File: src/rtl/bcd_7seg_scanner.sv
// Time-multiplexed BCD to 7-segment scanner with tear-free shadow loading.
// Optional leading-zero blanking is enabled by defining LEADING_ZERO_BLANK_EN.
module bcd_7seg_scanner #(
    parameter int NUM_DIGITS  = 4,
    parameter int REFRESH_DIV = 50000,
    parameter bit ACTIVE_LOW  = 1'b1
) (
    input  logic                      clk_i,
    input  logic                      reset_ni,
    input  logic [4*NUM_DIGITS-1:0]   din_i,
    input  logic [NUM_DIGITS-1:0]     dp_in_i,
    input  logic                      load_i,
    output logic [6:0]                seg_o,
    output logic                      dp_o,
    output logic [NUM_DIGITS-1:0]     an_o,
    output logic                      upd_pending_o,
    output logic                      frame_tick_o
);

    localparam int IDX_W = (NUM_DIGITS > 1) ? $clog2(NUM_DIGITS) : 1;
    localparam int PRE_W = $clog2(REFRESH_DIV);

    localparam logic [IDX_W-1:0]      IDX_LAST = IDX_W'(NUM_DIGITS - 1);
    localparam logic [PRE_W-1:0]      PRE_LAST = PRE_W'(REFRESH_DIV - 1);
    localparam logic [6:0]            SEG_OFF  = {7{ACTIVE_LOW}};
    localparam logic [NUM_DIGITS-1:0] AN_OFF   = {NUM_DIGITS{ACTIVE_LOW}};

    logic [PRE_W-1:0]        pre_q, pre_d;
    logic [IDX_W-1:0]        idx_q, idx_d;
    logic [4*NUM_DIGITS-1:0] shadow_q, shadow_d;
    logic [NUM_DIGITS-1:0]   shadow_dp_q, shadow_dp_d;
    logic [4*NUM_DIGITS-1:0] disp_q, disp_d;
    logic [NUM_DIGITS-1:0]   disp_dp_q, disp_dp_d;
    logic                    pend_q, pend_d;
    logic                    frame_tick_q;
    logic [6:0]              seg_q, seg_d;
    logic                    dp_q, dp_d;
    logic [NUM_DIGITS-1:0]   an_q, an_d;

    logic                    tick;
    logic                    wrap;
    logic [3:0]              cur_digit;
    logic                    cur_dp;
    logic                    cur_blank;
    logic [NUM_DIGITS-1:0]   blank;
    logic [NUM_DIGITS-1:0]   an_on;
    logic [6:0]              seg_raw;

    function automatic logic [6:0] bcd_glyph(input logic [3:0] v);
        logic [6:0] g;
        case (v)
            4'd0:    g = 7'h3F;
            4'd1:    g = 7'h06;
            4'd2:    g = 7'h5B;
            4'd3:    g = 7'h4F;
            4'd4:    g = 7'h66;
            4'd5:    g = 7'h6D;
            4'd6:    g = 7'h7D;
            4'd7:    g = 7'h07;
            4'd8:    g = 7'h7F;
            4'd9:    g = 7'h6F;
            default: g = 7'h40;
        endcase
        return g;
    endfunction

    // Scan timing and shadow/display handoff at the frame boundary.
    always_comb begin
        tick        = (pre_q == PRE_LAST);
        wrap        = tick && (idx_q == IDX_LAST);
        pre_d       = tick ? '0 : pre_q + PRE_W'(1);
        idx_d       = idx_q;
        shadow_d    = shadow_q;
        shadow_dp_d = shadow_dp_q;
        disp_d      = disp_q;
        disp_dp_d   = disp_dp_q;
        pend_d      = pend_q;
        if (tick) begin
            idx_d = wrap ? '0 : idx_q + IDX_W'(1);
        end
        if (load_i) begin
            shadow_d    = din_i;
            shadow_dp_d = dp_in_i;
        end
        if (wrap) begin
            if (load_i) begin
                disp_d    = din_i;
                disp_dp_d = dp_in_i;
            end else if (pend_q) begin
                disp_d    = shadow_q;
                disp_dp_d = shadow_dp_q;
            end
            pend_d = 1'b0;
        end else if (load_i) begin
            pend_d = 1'b1;
        end
    end

    // A digit is blanked while every digit from the top down to it is zero.
    always_comb begin
        blank = '0;
`ifdef LEADING_ZERO_BLANK_EN
        begin
            logic leading;
            leading = 1'b1;
            for (int i = NUM_DIGITS - 1; i >= 1; i--) begin
                if (disp_q[4*i +: 4] != 4'd0) leading = 1'b0;
                blank[i] = leading;
            end
        end
`endif
    end

    always_comb begin
        cur_digit = 4'd0;
        cur_dp    = 1'b0;
        cur_blank = 1'b0;
        an_on     = '0;
        for (int i = 0; i < NUM_DIGITS; i++) begin
            if (idx_q == IDX_W'(i)) begin
                cur_digit = disp_q[4*i +: 4];
                cur_dp    = disp_dp_q[i];
                cur_blank = blank[i];
                an_on[i]  = 1'b1;
            end
        end
        seg_raw = cur_blank ? 7'h00 : bcd_glyph(cur_digit);
        seg_d   = ACTIVE_LOW ? ~seg_raw : seg_raw;
        dp_d    = cur_dp ^ ACTIVE_LOW;
        an_d    = ACTIVE_LOW ? ~an_on : an_on;
    end

    always_ff @(posedge clk_i or negedge reset_ni) begin
        if (!reset_ni) begin
            pre_q        <= '0;
            idx_q        <= '0;
            shadow_q     <= '0;
            shadow_dp_q  <= '0;
            disp_q       <= '0;
            disp_dp_q    <= '0;
            pend_q       <= 1'b0;
            frame_tick_q <= 1'b0;
            seg_q        <= SEG_OFF;
            dp_q         <= ACTIVE_LOW;
            an_q         <= AN_OFF;
        end else begin
            pre_q        <= pre_d;
            idx_q        <= idx_d;
            shadow_q     <= shadow_d;
            shadow_dp_q  <= shadow_dp_d;
            disp_q       <= disp_d;
            disp_dp_q    <= disp_dp_d;
            pend_q       <= pend_d;
            frame_tick_q <= wrap;
            seg_q        <= seg_d;
            dp_q         <= dp_d;
            an_q         <= an_d;
        end
    end

    assign seg_o         = seg_q;
    assign dp_o          = dp_q;
    assign an_o          = an_q;
    assign upd_pending_o = pend_q;
    assign frame_tick_o  = frame_tick_q;

endmodule

File: config.mk
export PLATFORM = ihp-sg13g2
export DESIGN_NAME = bcd_7seg_scanner
export DESIGN_NICKNAME = d
export VERILOG_FILES = /design/src/rtl/bcd_7seg_scanner.sv
export SDC_FILE = /design/constraint.sdc
export NUM_CORES = 1
export LEC_CHECK = 0
export BUFFER_PORTS_ARGS = -buffer_cell sg13g2_buf_2
export CORE_MARGIN = 20
export CORE_UTILIZATION = 45
export CTS_CLUSTER_DIAMETER = 60
export DETAILED_ROUTE_END_ITERATION = 10
export PLACE_DENSITY = 0.75
export SETUP_SLACK_MARGIN = 0.2
export SYNTH_ARGS = -nofsm -noshare
export SYNTH_HDL_FRONTEND = slang
export SYNTH_SLANG_ARGS = --single-unit
File: constraint.sdc
create_clock -name clk_i -period 1.26 [get_ports clk_i]
set_clock_uncertainty 0.05 [all_clocks]
set_input_delay 0.252 -clock clk_i [delete_from_list [all_inputs] [get_ports clk_i]]
set_output_delay 0.252 -clock clk_i [all_outputs]
set_load 0.02 [all_outputs]
==> results of run 1 <==
## routing by layer
layer	vias up	global-route usage	routed length, um
Metal4	0	0	73
Metal2	873	0.146	5030
Metal1	1045	-	-
Metal3	17	0.0848	3660
Metal5	-	0	0
## worst reg2reg max path: stages, from the launching register on
cell and delay (ns):
dfrbpq_2 0.20, or2_1 0.11, nor4_2 0.16, and4_2 0.27
buf_2 0.13, mux2_1 0.16
## worst max-delay path by stage
stage	end	slack, ns	start
after global placement	disp_dp_q[0]	0.06	pre_q[5]
final	disp_q[3]	0.06	pre_q[7]
after CTS	disp_q[3]	0.05	pre_q[3]
after global routing	disp_q[7]	0.008	pre_q[3]
after detailed placement	disp_q[10]	0.03	pre_q[13]
after floorplan	disp_dp_q[0]	-0.001	pre_q[2]
## sequential cells by signal, indices dropped and copies added, names as in the netlist
| name | count |
|---|---|
| an_o | 4 |
| disp_dp_q | 4 |
| disp_q | 16 |
| dp_o | 1 |
| frame_tick_o | 1 |
| idx_q | 2 |
| pre_q | 16 |
| seg_o | 7 |
| shadow_dp_q | 4 |
| shadow_q | 16 |
| upd_pending_o | 1 |
## cell families after synthesis
kind of cell | count (synthesis) | synth area share
AOI/OAI and AO/OA | 11 | 0.0219
DFF | 72 | 0.644
xor gates and xnor gates | 16 | 0.0424
and+or+nand+nor | 47 | 0.0832
muxes | 48 | 0.177
buffers and inverters | 22 | 0.0308
## placed cells by master (no fill, tap or decap), drive strengths merged, types with 3 or more instances in the layout
master	Yosys	final
a21oi	3	3
nor2b	5	5
nand4	5	5
inv	14	22
nand3	4	4
a221oi	3	3
o21ai	3	3
buf	8	120
nor2	8	8
nand2b	3	3
nand2	5	5
xnor2	11	11
nor4	3	3
xor2	5	5
and2	6	6
mux2	43	43
or2	3	3
mux4	5	5
dfrbpq	72	72
## timing repair
action,4_1_cts,5_1_grt
setup buffers,20,4
setup endpoints to repair,40,42
pin swaps,9,8
gates resized for setup,14,11
## power by group
group	internal, mW	total (mW)	switching [mW]
Clock	1.04	1.67	0.629
Sequential	3.10	3.11	0.00986
Combinational	0.0652	0.132	0.0668
## layout make-up
type / instances / area [sq um]
clock buffers: 24 / 443
clock inverters: 8 / 43.5
fillers: 586 / 4820
inverters: 14 / 78.0
multi-input cells: 122 / 1830
flip-flops and latches: 72 / 3540
repair buffers: 96 / 876
## stage by stage
stage          cell area (sq um)  setup slack, ns  utilization
2_1_floorplan               5500         -0.00145            -
3_3_place_gp                6040           0.0624        0.519
3_5_place_dp                6040           0.0254        0.519
4_1_cts                     6740           0.0538        0.579
5_1_grt                     6810          0.00796        0.585
6_report                    6810           0.0647        0.585
==> flow_metrics.tcl, run 1 <==
set metrics [dict create \
    routed_wl_um 8770 \
    rr_endpoint "disp_q[3]" \
    final_layout_size_suffix_gt1_frac 0.277 \
    initial_core_util 0.471 \
    clk_pin_slew_worst_paths_ns 0.03 \
    die_w_um 150 \
    rr_worst_depth 5 \
    slowest_stage "and4_2" \
    timing.rr.start "pre_q[7]" \
    dpl.hpwl_um 6030 \
    slowest_delay_ns 0.27 \
    yosysTopAreaCell "dfrbpq_1" \
    hold_path_class "input port to flip-flop" \
    setup_tns_ns 0 \
    arrival_ns 1.36 \
    ys.flop_type "dfrbpq_1" \
    final_cells 336 \
    relSlewSlack 0.900 \
    synth_warnings 1 \
    grt_pass1_vias 2033 \
    cp-start-kind "flip-flop" \
    grt_pass1_wl_um 13500 \
    synth_cells 216 \
    ys_ff_latch 72 \
    holdBufCountCts 0 \
    grt_usage 0.0560 \
    post-route-drc-count 0 \
    cts_made_buffers 17 \
    setup_viol 0 \
    place_inst 280 \
    antenna_found_initial 0 \
    wl_per_cell_um 26.1 \
    synth.avg_cell_area_sq_um 25.3 \
    dr.pass1.iters 4 \
    cp_data_required_time_ns 1.43 \
    worst-path-stages 5 \
    clk_path_buf_depth 2 \
    fin_crit_sh 0.949 \
    maxCapViolations 0 \
    total_power_mw 4.91 \
    gp_congestion 0.476 \
    io_pins 37 \
    ir_worst_vdd_v 0.00966 \
    finalNetCount 346 \
    cts_tree "done" \
    outcome "complete, but fails checks" \
    dieArea_sq_um 22600 \
    yosysUniqueCellTypes 27 \
    fmax_mhz 837 \
    synth_fp_nets 239 \
    vias_per_cell 5.76 \
    seq_area_frac_synth 0.644 \
    antenna_cells 0 \
    path_class "flip-flop to flip-flop" \
    cp_max_fo 4 \
    vias 1935 \
    rows 28 \
    die_h_um 150 \
    holdPathEnd "shadow_dp_q[3]" \
    tightest_slew_ns 0.251 \
    port_buffers 36 \
    p_leak_nw 348 \
    path_cells "or2_1, nor4_2, and4_2, buf_2, mux2_1" \
    post-route-min-period_ns 1.20 \
    drtIter0Drc 122 \
    core_area_sq_um 11600 \
    whs_ns 0.0769 \
    ys_top_cells_by_count "dfrbpq_1, mux2_1, inv_1" \
    cts_root_buf "buf_4" \
    hold_viol 0 \
    synth.area.top_cells "dfrbpq_1, mux2_1, mux4_1" \
    crit_family "simple AND/OR/NAND/NOR gates" \
    r2r_slack_ns 0.06 \
    hold_start "dp_in_i[3]" \
    synth.cell_area_sq_um 5470 \
    rsz0062_at_grt "true" \
    violations "max-fanout violations" \
    hold_path_depth 2 \
    ant_nets 0 \
    synth_top_area_frac 0.644 \
    cp.buffers_inverters 1 \
    final_max_slew_viol_count 0 \
    yosysMostFrequentCell "dfrbpq_1" \
    cts_sinks 72 \
    crit_path_end_kind "flip-flop" \
    taps 0 \
    syn2layout_area_growth_pct 24.4 \
    clk_latency_ns 0.33 \
    grt_start_max_net_pins 17 \
    cts_max_level 4 \
    drv_fanout 1 \
    overflow 0 \
    p_per_area_nw_per_um2 720 \
]
Power figures use the tool's default switching activity.
==> run 2: changes to the inputs <==
--- a/config.mk
+++ b/config.mk
@@ -6,7 +6,6 @@
 export NUM_CORES = 1
 export LEC_CHECK = 0
 export BUFFER_PORTS_ARGS = -buffer_cell sg13g2_buf_2
-export CORE_MARGIN = 20
 export CORE_UTILIZATION = 45
 export CTS_CLUSTER_DIAMETER = 60
 export DETAILED_ROUTE_END_ITERATION = 10
==> run 2 against run 1 <==
The flow still finishes with violations (max-fanout violations); design area decreased by 0.69%; die area decreased by 6.5%; sequential share of layout area increased by 0.34 points; first-iteration DRC count decreased by 17%; routed wire length decreased by 4.3%; sequential power about the same; largest cell class unchanged; final cell count decreased by 1.8%; via count decreased by 1.8%; highest routed layer unchanged; fmax decreased by 0.65%; register-to-register slack about the same; utilization decreased by 0.41 points.
==> flow_metrics.tcl, run 2 (same netlist as run 1, synthesis figures left out) <==
set metrics [dict create \
    arrival_ns 1.37 \
    cp.buffers_inverters 1 \
    die_h_um 145 \
    seqPwrFrac 0.635 \
    antenna_found_initial 0 \
    crit_path_end_kind "flip-flop" \
    cp-start-kind "flip-flop" \
    cts_made_buffers 17 \
    grt_pass1_wl_um 13100 \
    power.switching_mw 0.699 \
    routed_wl_um 8390 \
    setup_viol 0 \
    slowest_stage "and4_2" \
    clkPwrFrac 0.339 \
    wl_per_cell_um 25.4 \
    final_common_cell "dfrbpq_1" \
    path_cells "nand4_1, nor4_2, and4_2, buf_8, mux2_1" \
    grt_pass1_vias 2070 \
    setup_ws_ns 0.0569 \
    dieArea_sq_um 21100 \
    clk_path_buf_depth 2 \
    path_class "flip-flop to flip-flop" \
    finalNetCount 340 \
    slowest_delay_ns 0.27 \
    clk_latency_ns 0.33 \
    maxCapViolations 0 \
    port_buffers 36 \
    syn2layout_area_growth_pct 23.6 \
    antenna_cells 0 \
    core_area_sq_um 11600 \
    p_comb_frac 0.026 \
    fmax_mhz 831 \
    p_leak_nw 352 \
    setup_tns_ns 0 \
    dpl.hpwl_um 5790 \
    post-route-min-period_ns 1.20 \
    total_power_mw 4.90 \
    rsz0062_at_grt "true" \
    grt_start_max_net_pins 17 \
    swShare 0.143 \
    final_layout_size_suffix_gt1_frac 0.273 \
    gp_congestion 0.479 \
    top_regs "disp_q: 16 flops, pre_q: 16 flops, shadow_q: 16 flops" \
    ir_worst_vdd_v 0.00891 \
    clk_pin_slew_worst_paths_ns 0.03 \
    cts_root_buf "buf_4" \
    taps 0 \
    place_ws_ns 0.0267 \
    fin_crit_sh 0.955 \
    tightest_slew_ns 0.256 \
    hold_path_class "input port to flip-flop" \
    dr.pass1.iters 4 \
    mostFrequentLayoutCells "dfrbpq_1, buf_2, mux2_1" \
    cts_max_level 4 \
    io_pins 37 \
    cp_data_required_time_ns 1.43 \
    ant_nets 0 \
    relSlewSlack 0.898 \
    drtIter0Drc 101 \
    vias_per_cell 5.76 \
    p_per_area_nw_per_um2 724 \
    holdBufCountCts 0 \
    cts_tree "done" \
    hold_viol 0 \
    fin_area_sq_um 6760 \
    final_max_slew_viol_count 0 \
    vias 1900 \
    outcome "complete, but fails checks" \
    fin_util 0.581 \
    cp_max_fo 8 \
    grt_usage 0.0564 \
    drv_fanout 1 \
    violations "max-fanout violations" \
    internal_power_mw 4.20 \
    die_w_um 145 \
    initial_core_util 0.471 \
    cts_sinks 72 \
    rows 28 \
    crit_family "simple AND/OR/NAND/NOR gates" \
    dpl_cell_area_sq_um 6020 \
    post-route-drc-count 0 \
    overflow 0 \
]
## run 2: per-layer routing
metal   global-route usage  vias to the layer above  wire (um)
Metal5                   0                        -          0
Metal4            0.000872                        0        134
Metal3              0.0872                       24       3570
Metal2               0.145                      842       4680
Metal1                   -                     1034          -
## run 2: final cells by class
class | instances | area (sq um)
clock buffer | 24 | 443
clock inverter | 8 | 43.5
fill | 585 | 4870
inverter | 14 | 78.0
multi-input combinational | 122 | 1800
sequential | 72 | 3540
timing repair buffer | 90 | 860
## run 2: metrics by stage
step	hold WS, ns	instances
after floorplan	0.206	216
after global placement	0.231	279
after detailed placement	0.241	279
after CTS	0.0631	324
after global routing	0.0448	330
final	0.0769	330
## run 2: worst paths after layout
check                      cells after the start            to  slack (ns)  startpoint
max reg2reg                                    5    disp_q[11]        0.06    pre_q[0]
max                                            5    disp_q[11]        0.06    pre_q[0]
max in group asynchronous                      3  shadow_q[12]        0.65    reset_ni
min reg2reg                                    1      pre_q[3]        0.25    pre_q[3]
min                                            2   shadow_q[1]        0.08    din_i[1]
min in group asynchronous                      1     pre_q[10]        0.09    reset_ni
## run 2: worst register-to-register path: stages, from the launching register on
cell      delay [ns]
dfrbpq_2        0.19
nand4_1         0.15
nor4_2          0.16
and4_2          0.27
buf_8           0.12
mux2_1          0.16
## run 2: power by group through the flow
stage | Sequential (mW) | Clock [mW] | Combinational [mW]
after floorplan | 3.13 | 0 | 0.0539
after global placement | 3.13 | 0 | 0.127
after detailed placement | 3.14 | 0 | 0.130
after CTS | 3.11 | 1.69 | 0.132
after global routing | 3.11 | 1.79 | 0.143
final | 3.11 | 1.66 | 0.129
## run 2: what timing repair did
| item | CTS | global route |
|---|---|---|
| endpoints found under the setup margin | 35 | 41 |
| pin swaps | 5 | 6 |
| setup buffers | 13 | 6 |
| resized for setup | 14 | 12 |
| cloned | 0 | 0 |
==> run 3: changes to the inputs <==
--- a/config.mk
+++ b/config.mk
@@ -9,6 +9,7 @@
 export CORE_UTILIZATION = 45
 export CTS_CLUSTER_DIAMETER = 60
 export DETAILED_ROUTE_END_ITERATION = 10
+export HOLD_SLACK_MARGIN = 0.15
 export PLACE_DENSITY = 0.75
 export SETUP_SLACK_MARGIN = 0.2
 export SYNTH_ARGS = -nofsm -noshare
==> run 3 against run 2 <==
The flow still finishes with violations (max-fanout violations); global-route usage rose by 0.099 points; power rose by 0.76%; highest routed layer unchanged; sequential share of layout area fell by 2.6 points; critical endpoint unchanged; clock power barely moved; worst setup slack barely moved; flip-flop and latch count did not move; register-to-register slack barely moved; design area rose by 5.3%; largest cell class unchanged; fmax barely moved.
==> flow_metrics.tcl, run 3 (same netlist as run 1, synthesis figures left out) <==
set metrics [dict create \
    grt_pass1_wl_um 13400 \
    port_buffers 36 \
    dpl.hpwl_um 5790 \
    dieArea_sq_um 21100 \
    cts_max_level 4 \
    fill_cells 555 \
    multiInputGateArea_sq_um 1800 \
    place_ws_ns 0.0267 \
    crit_family "simple AND/OR/NAND/NOR gates" \
    final_cells 352 \
    initial_core_util 0.471 \
    core_area_sq_um 11600 \
    mostFrequentLayoutCells "dfrbpq_1, buf_2, mux2_1" \
    wl_metal3_um 3630 \
    hold_start "load_i" \
    hold_viol 0 \
    post-route-min-period_ns 1.20 \
    gp_congestion 0.479 \
    cp_data_required_time_ns 1.43 \
    outcome "complete, but fails checks" \
    seq_area_sq_um 3540 \
    fin_util 0.612 \
    fin_crit_sh 0.955 \
    dpl_cell_area_sq_um 6020 \
    clk_path_buf_depth 2 \
    cp_max_fo 8 \
    top_regs "disp_q: 16 flops, pre_q: 16 flops, shadow_q: 16 flops" \
    dr.pass1.iters 4 \
    io_pins 37 \
    setup_viol 0 \
    wl_per_cell_um 24.3 \
    cp.buffers_inverters 1 \
    relSlewSlack 0.900 \
    path_cells "nand4_1, nor4_2, and4_2, buf_8, mux2_1" \
    hold_path_depth 3 \
    tightest_slew_ns 0.250 \
    vias 1985 \
    ir_worst_vdd_v 0.00898 \
    cp-start-kind "flip-flop" \
    post-route-drc-count 0 \
    routed_wl_um 8560 \
    rr_endpoint "disp_q[11]" \
    drv_fanout 1 \
    rsz0062_at_grt "true" \
    antenna_found_initial 0 \
    setup_ws_ns 0.0570 \
    crit_path_end_kind "flip-flop" \
    overflow 0 \
    finalNetCount 362 \
    holdPathEnd "disp_q[0]" \
    p_leak_nw 339 \
    arrival_ns 1.37 \
    path_class "flip-flop to flip-flop" \
    drtIter0Drc 111 \
    ant_nets 0 \
    r2r_slack_ns 0.06 \
    timing.rr.start "pre_q[0]" \
    vias_per_cell 5.64 \
    cts_tree "done" \
    grt_usage 0.0573 \
    taps 0 \
    rows 28 \
    place_inst 279 \
    violations "max-fanout violations" \
    fin_area_sq_um 7120 \
    wl_metal4_um 191 \
    cts_root_buf "buf_4" \
    rr_worst_depth 5 \
    antenna_cells 0 \
    fmax_mhz 831 \
    grt_start_max_net_pins 17 \
    grt_pass1_vias 2141 \
    clk_latency_ns 0.33 \
    final_layout_size_suffix_gt1_frac 0.256 \
    die_w_um 145 \
    final_max_slew_viol_count 0 \
    clk_pin_slew_worst_paths_ns 0.03 \
    cts_sinks 72 \
    slowest_delay_ns 0.27 \
    p_per_area_nw_per_um2 693 \
    wl_metal2_um 4740 \
    cts_made_buffers 17 \
    maxCapViolations 0 \
    slowest_stage "and4_2" \
    die_h_um 145 \
    hold_path_class "input port to flip-flop" \
    syn2layout_area_growth_pct 30.1 \
    final_common_cell "dfrbpq_1" \
]
[run 3: changes by cell type in the layout (fill, tap and decap cells not counted), sizes merged]
cell,before,now
dlygate4sd3,0,22
[run 3: what timing repair did]
| action | 4_1_cts | 5_1_grt |
|---|---|---|
| hold buffers | 21 | 1 |
| endpoints found under the hold margin | 22 | 1 |
| setup buffers | 13 | 6 |
| pin swaps | 5 | 6 |
| setup endpoints to repair | 35 | 41 |
| resized for setup | 14 | 12 |
[run 3: worst max-delay path by stage]
| stage | from | endpoint | slack (ns) | cells past startpoint |
|---|---|---|---|---|
| 2_1_floorplan | pre_q[2] | disp_dp_q[0] | -0.001 | 5 |
| 3_3_place_gp | pre_q[3] | disp_q[9] | 0.05 | 5 |
| 3_5_place_dp | pre_q[3] | disp_q[11] | 0.03 | 5 |
| 4_1_cts | pre_q[0] | disp_q[11] | 0.09 | 5 |
| 5_1_grt | pre_q[0] | disp_q[15] | 0.02 | 5 |
| 6_report | pre_q[0] | disp_q[11] | 0.06 | 5 |
[run 3: power breakdown]
| part | internal, mW | switching (mW) |
|---|---|---|
| Clock | 1.04 | 0.618 |
| Combinational | 0.101 | 0.0698 |
| Sequential | 3.10 | 0.0108 |
| Total | 4.23 | 0.699 |
[run 3: metrics by stage]
step | setup TNS [ns] | power, mW | hold slack [ns]
2_1_floorplan | -0.0291 | 3.19 | 0.206
3_3_place_gp | 0 | 3.26 | 0.231
3_5_place_dp | 0 | 3.27 | 0.241
4_1_cts | 0 | 4.97 | 0.101
5_1_grt | 0 | 5.09 | 0.213
6_report | 0 | 4.93 | 0.222
[run 3: routing by layer]
layer	up-vias	part of all wire	track usage
Metal5	-	0	0
Metal4	0	0.022	0.000872
Metal1	1078	-	-
Metal3	33	0.42	0.0877
Metal2	874	0.55	0.148
[run 3: cell type report]
cell class                      count  share of cell area
Clock buffer                       24              0.0621
Timing Repair Buffer              112               0.171
Sequential cell                    72               0.497
Clock inverter                      8             0.00611
Multi-Input combinational cell    122               0.253
Inverter                           14              0.0110
[run 3: worst min-delay path, cell delays in order]
cell	delay [ns]
buf_2	0.09
mux2_1	0.11
mux2_1	0.09
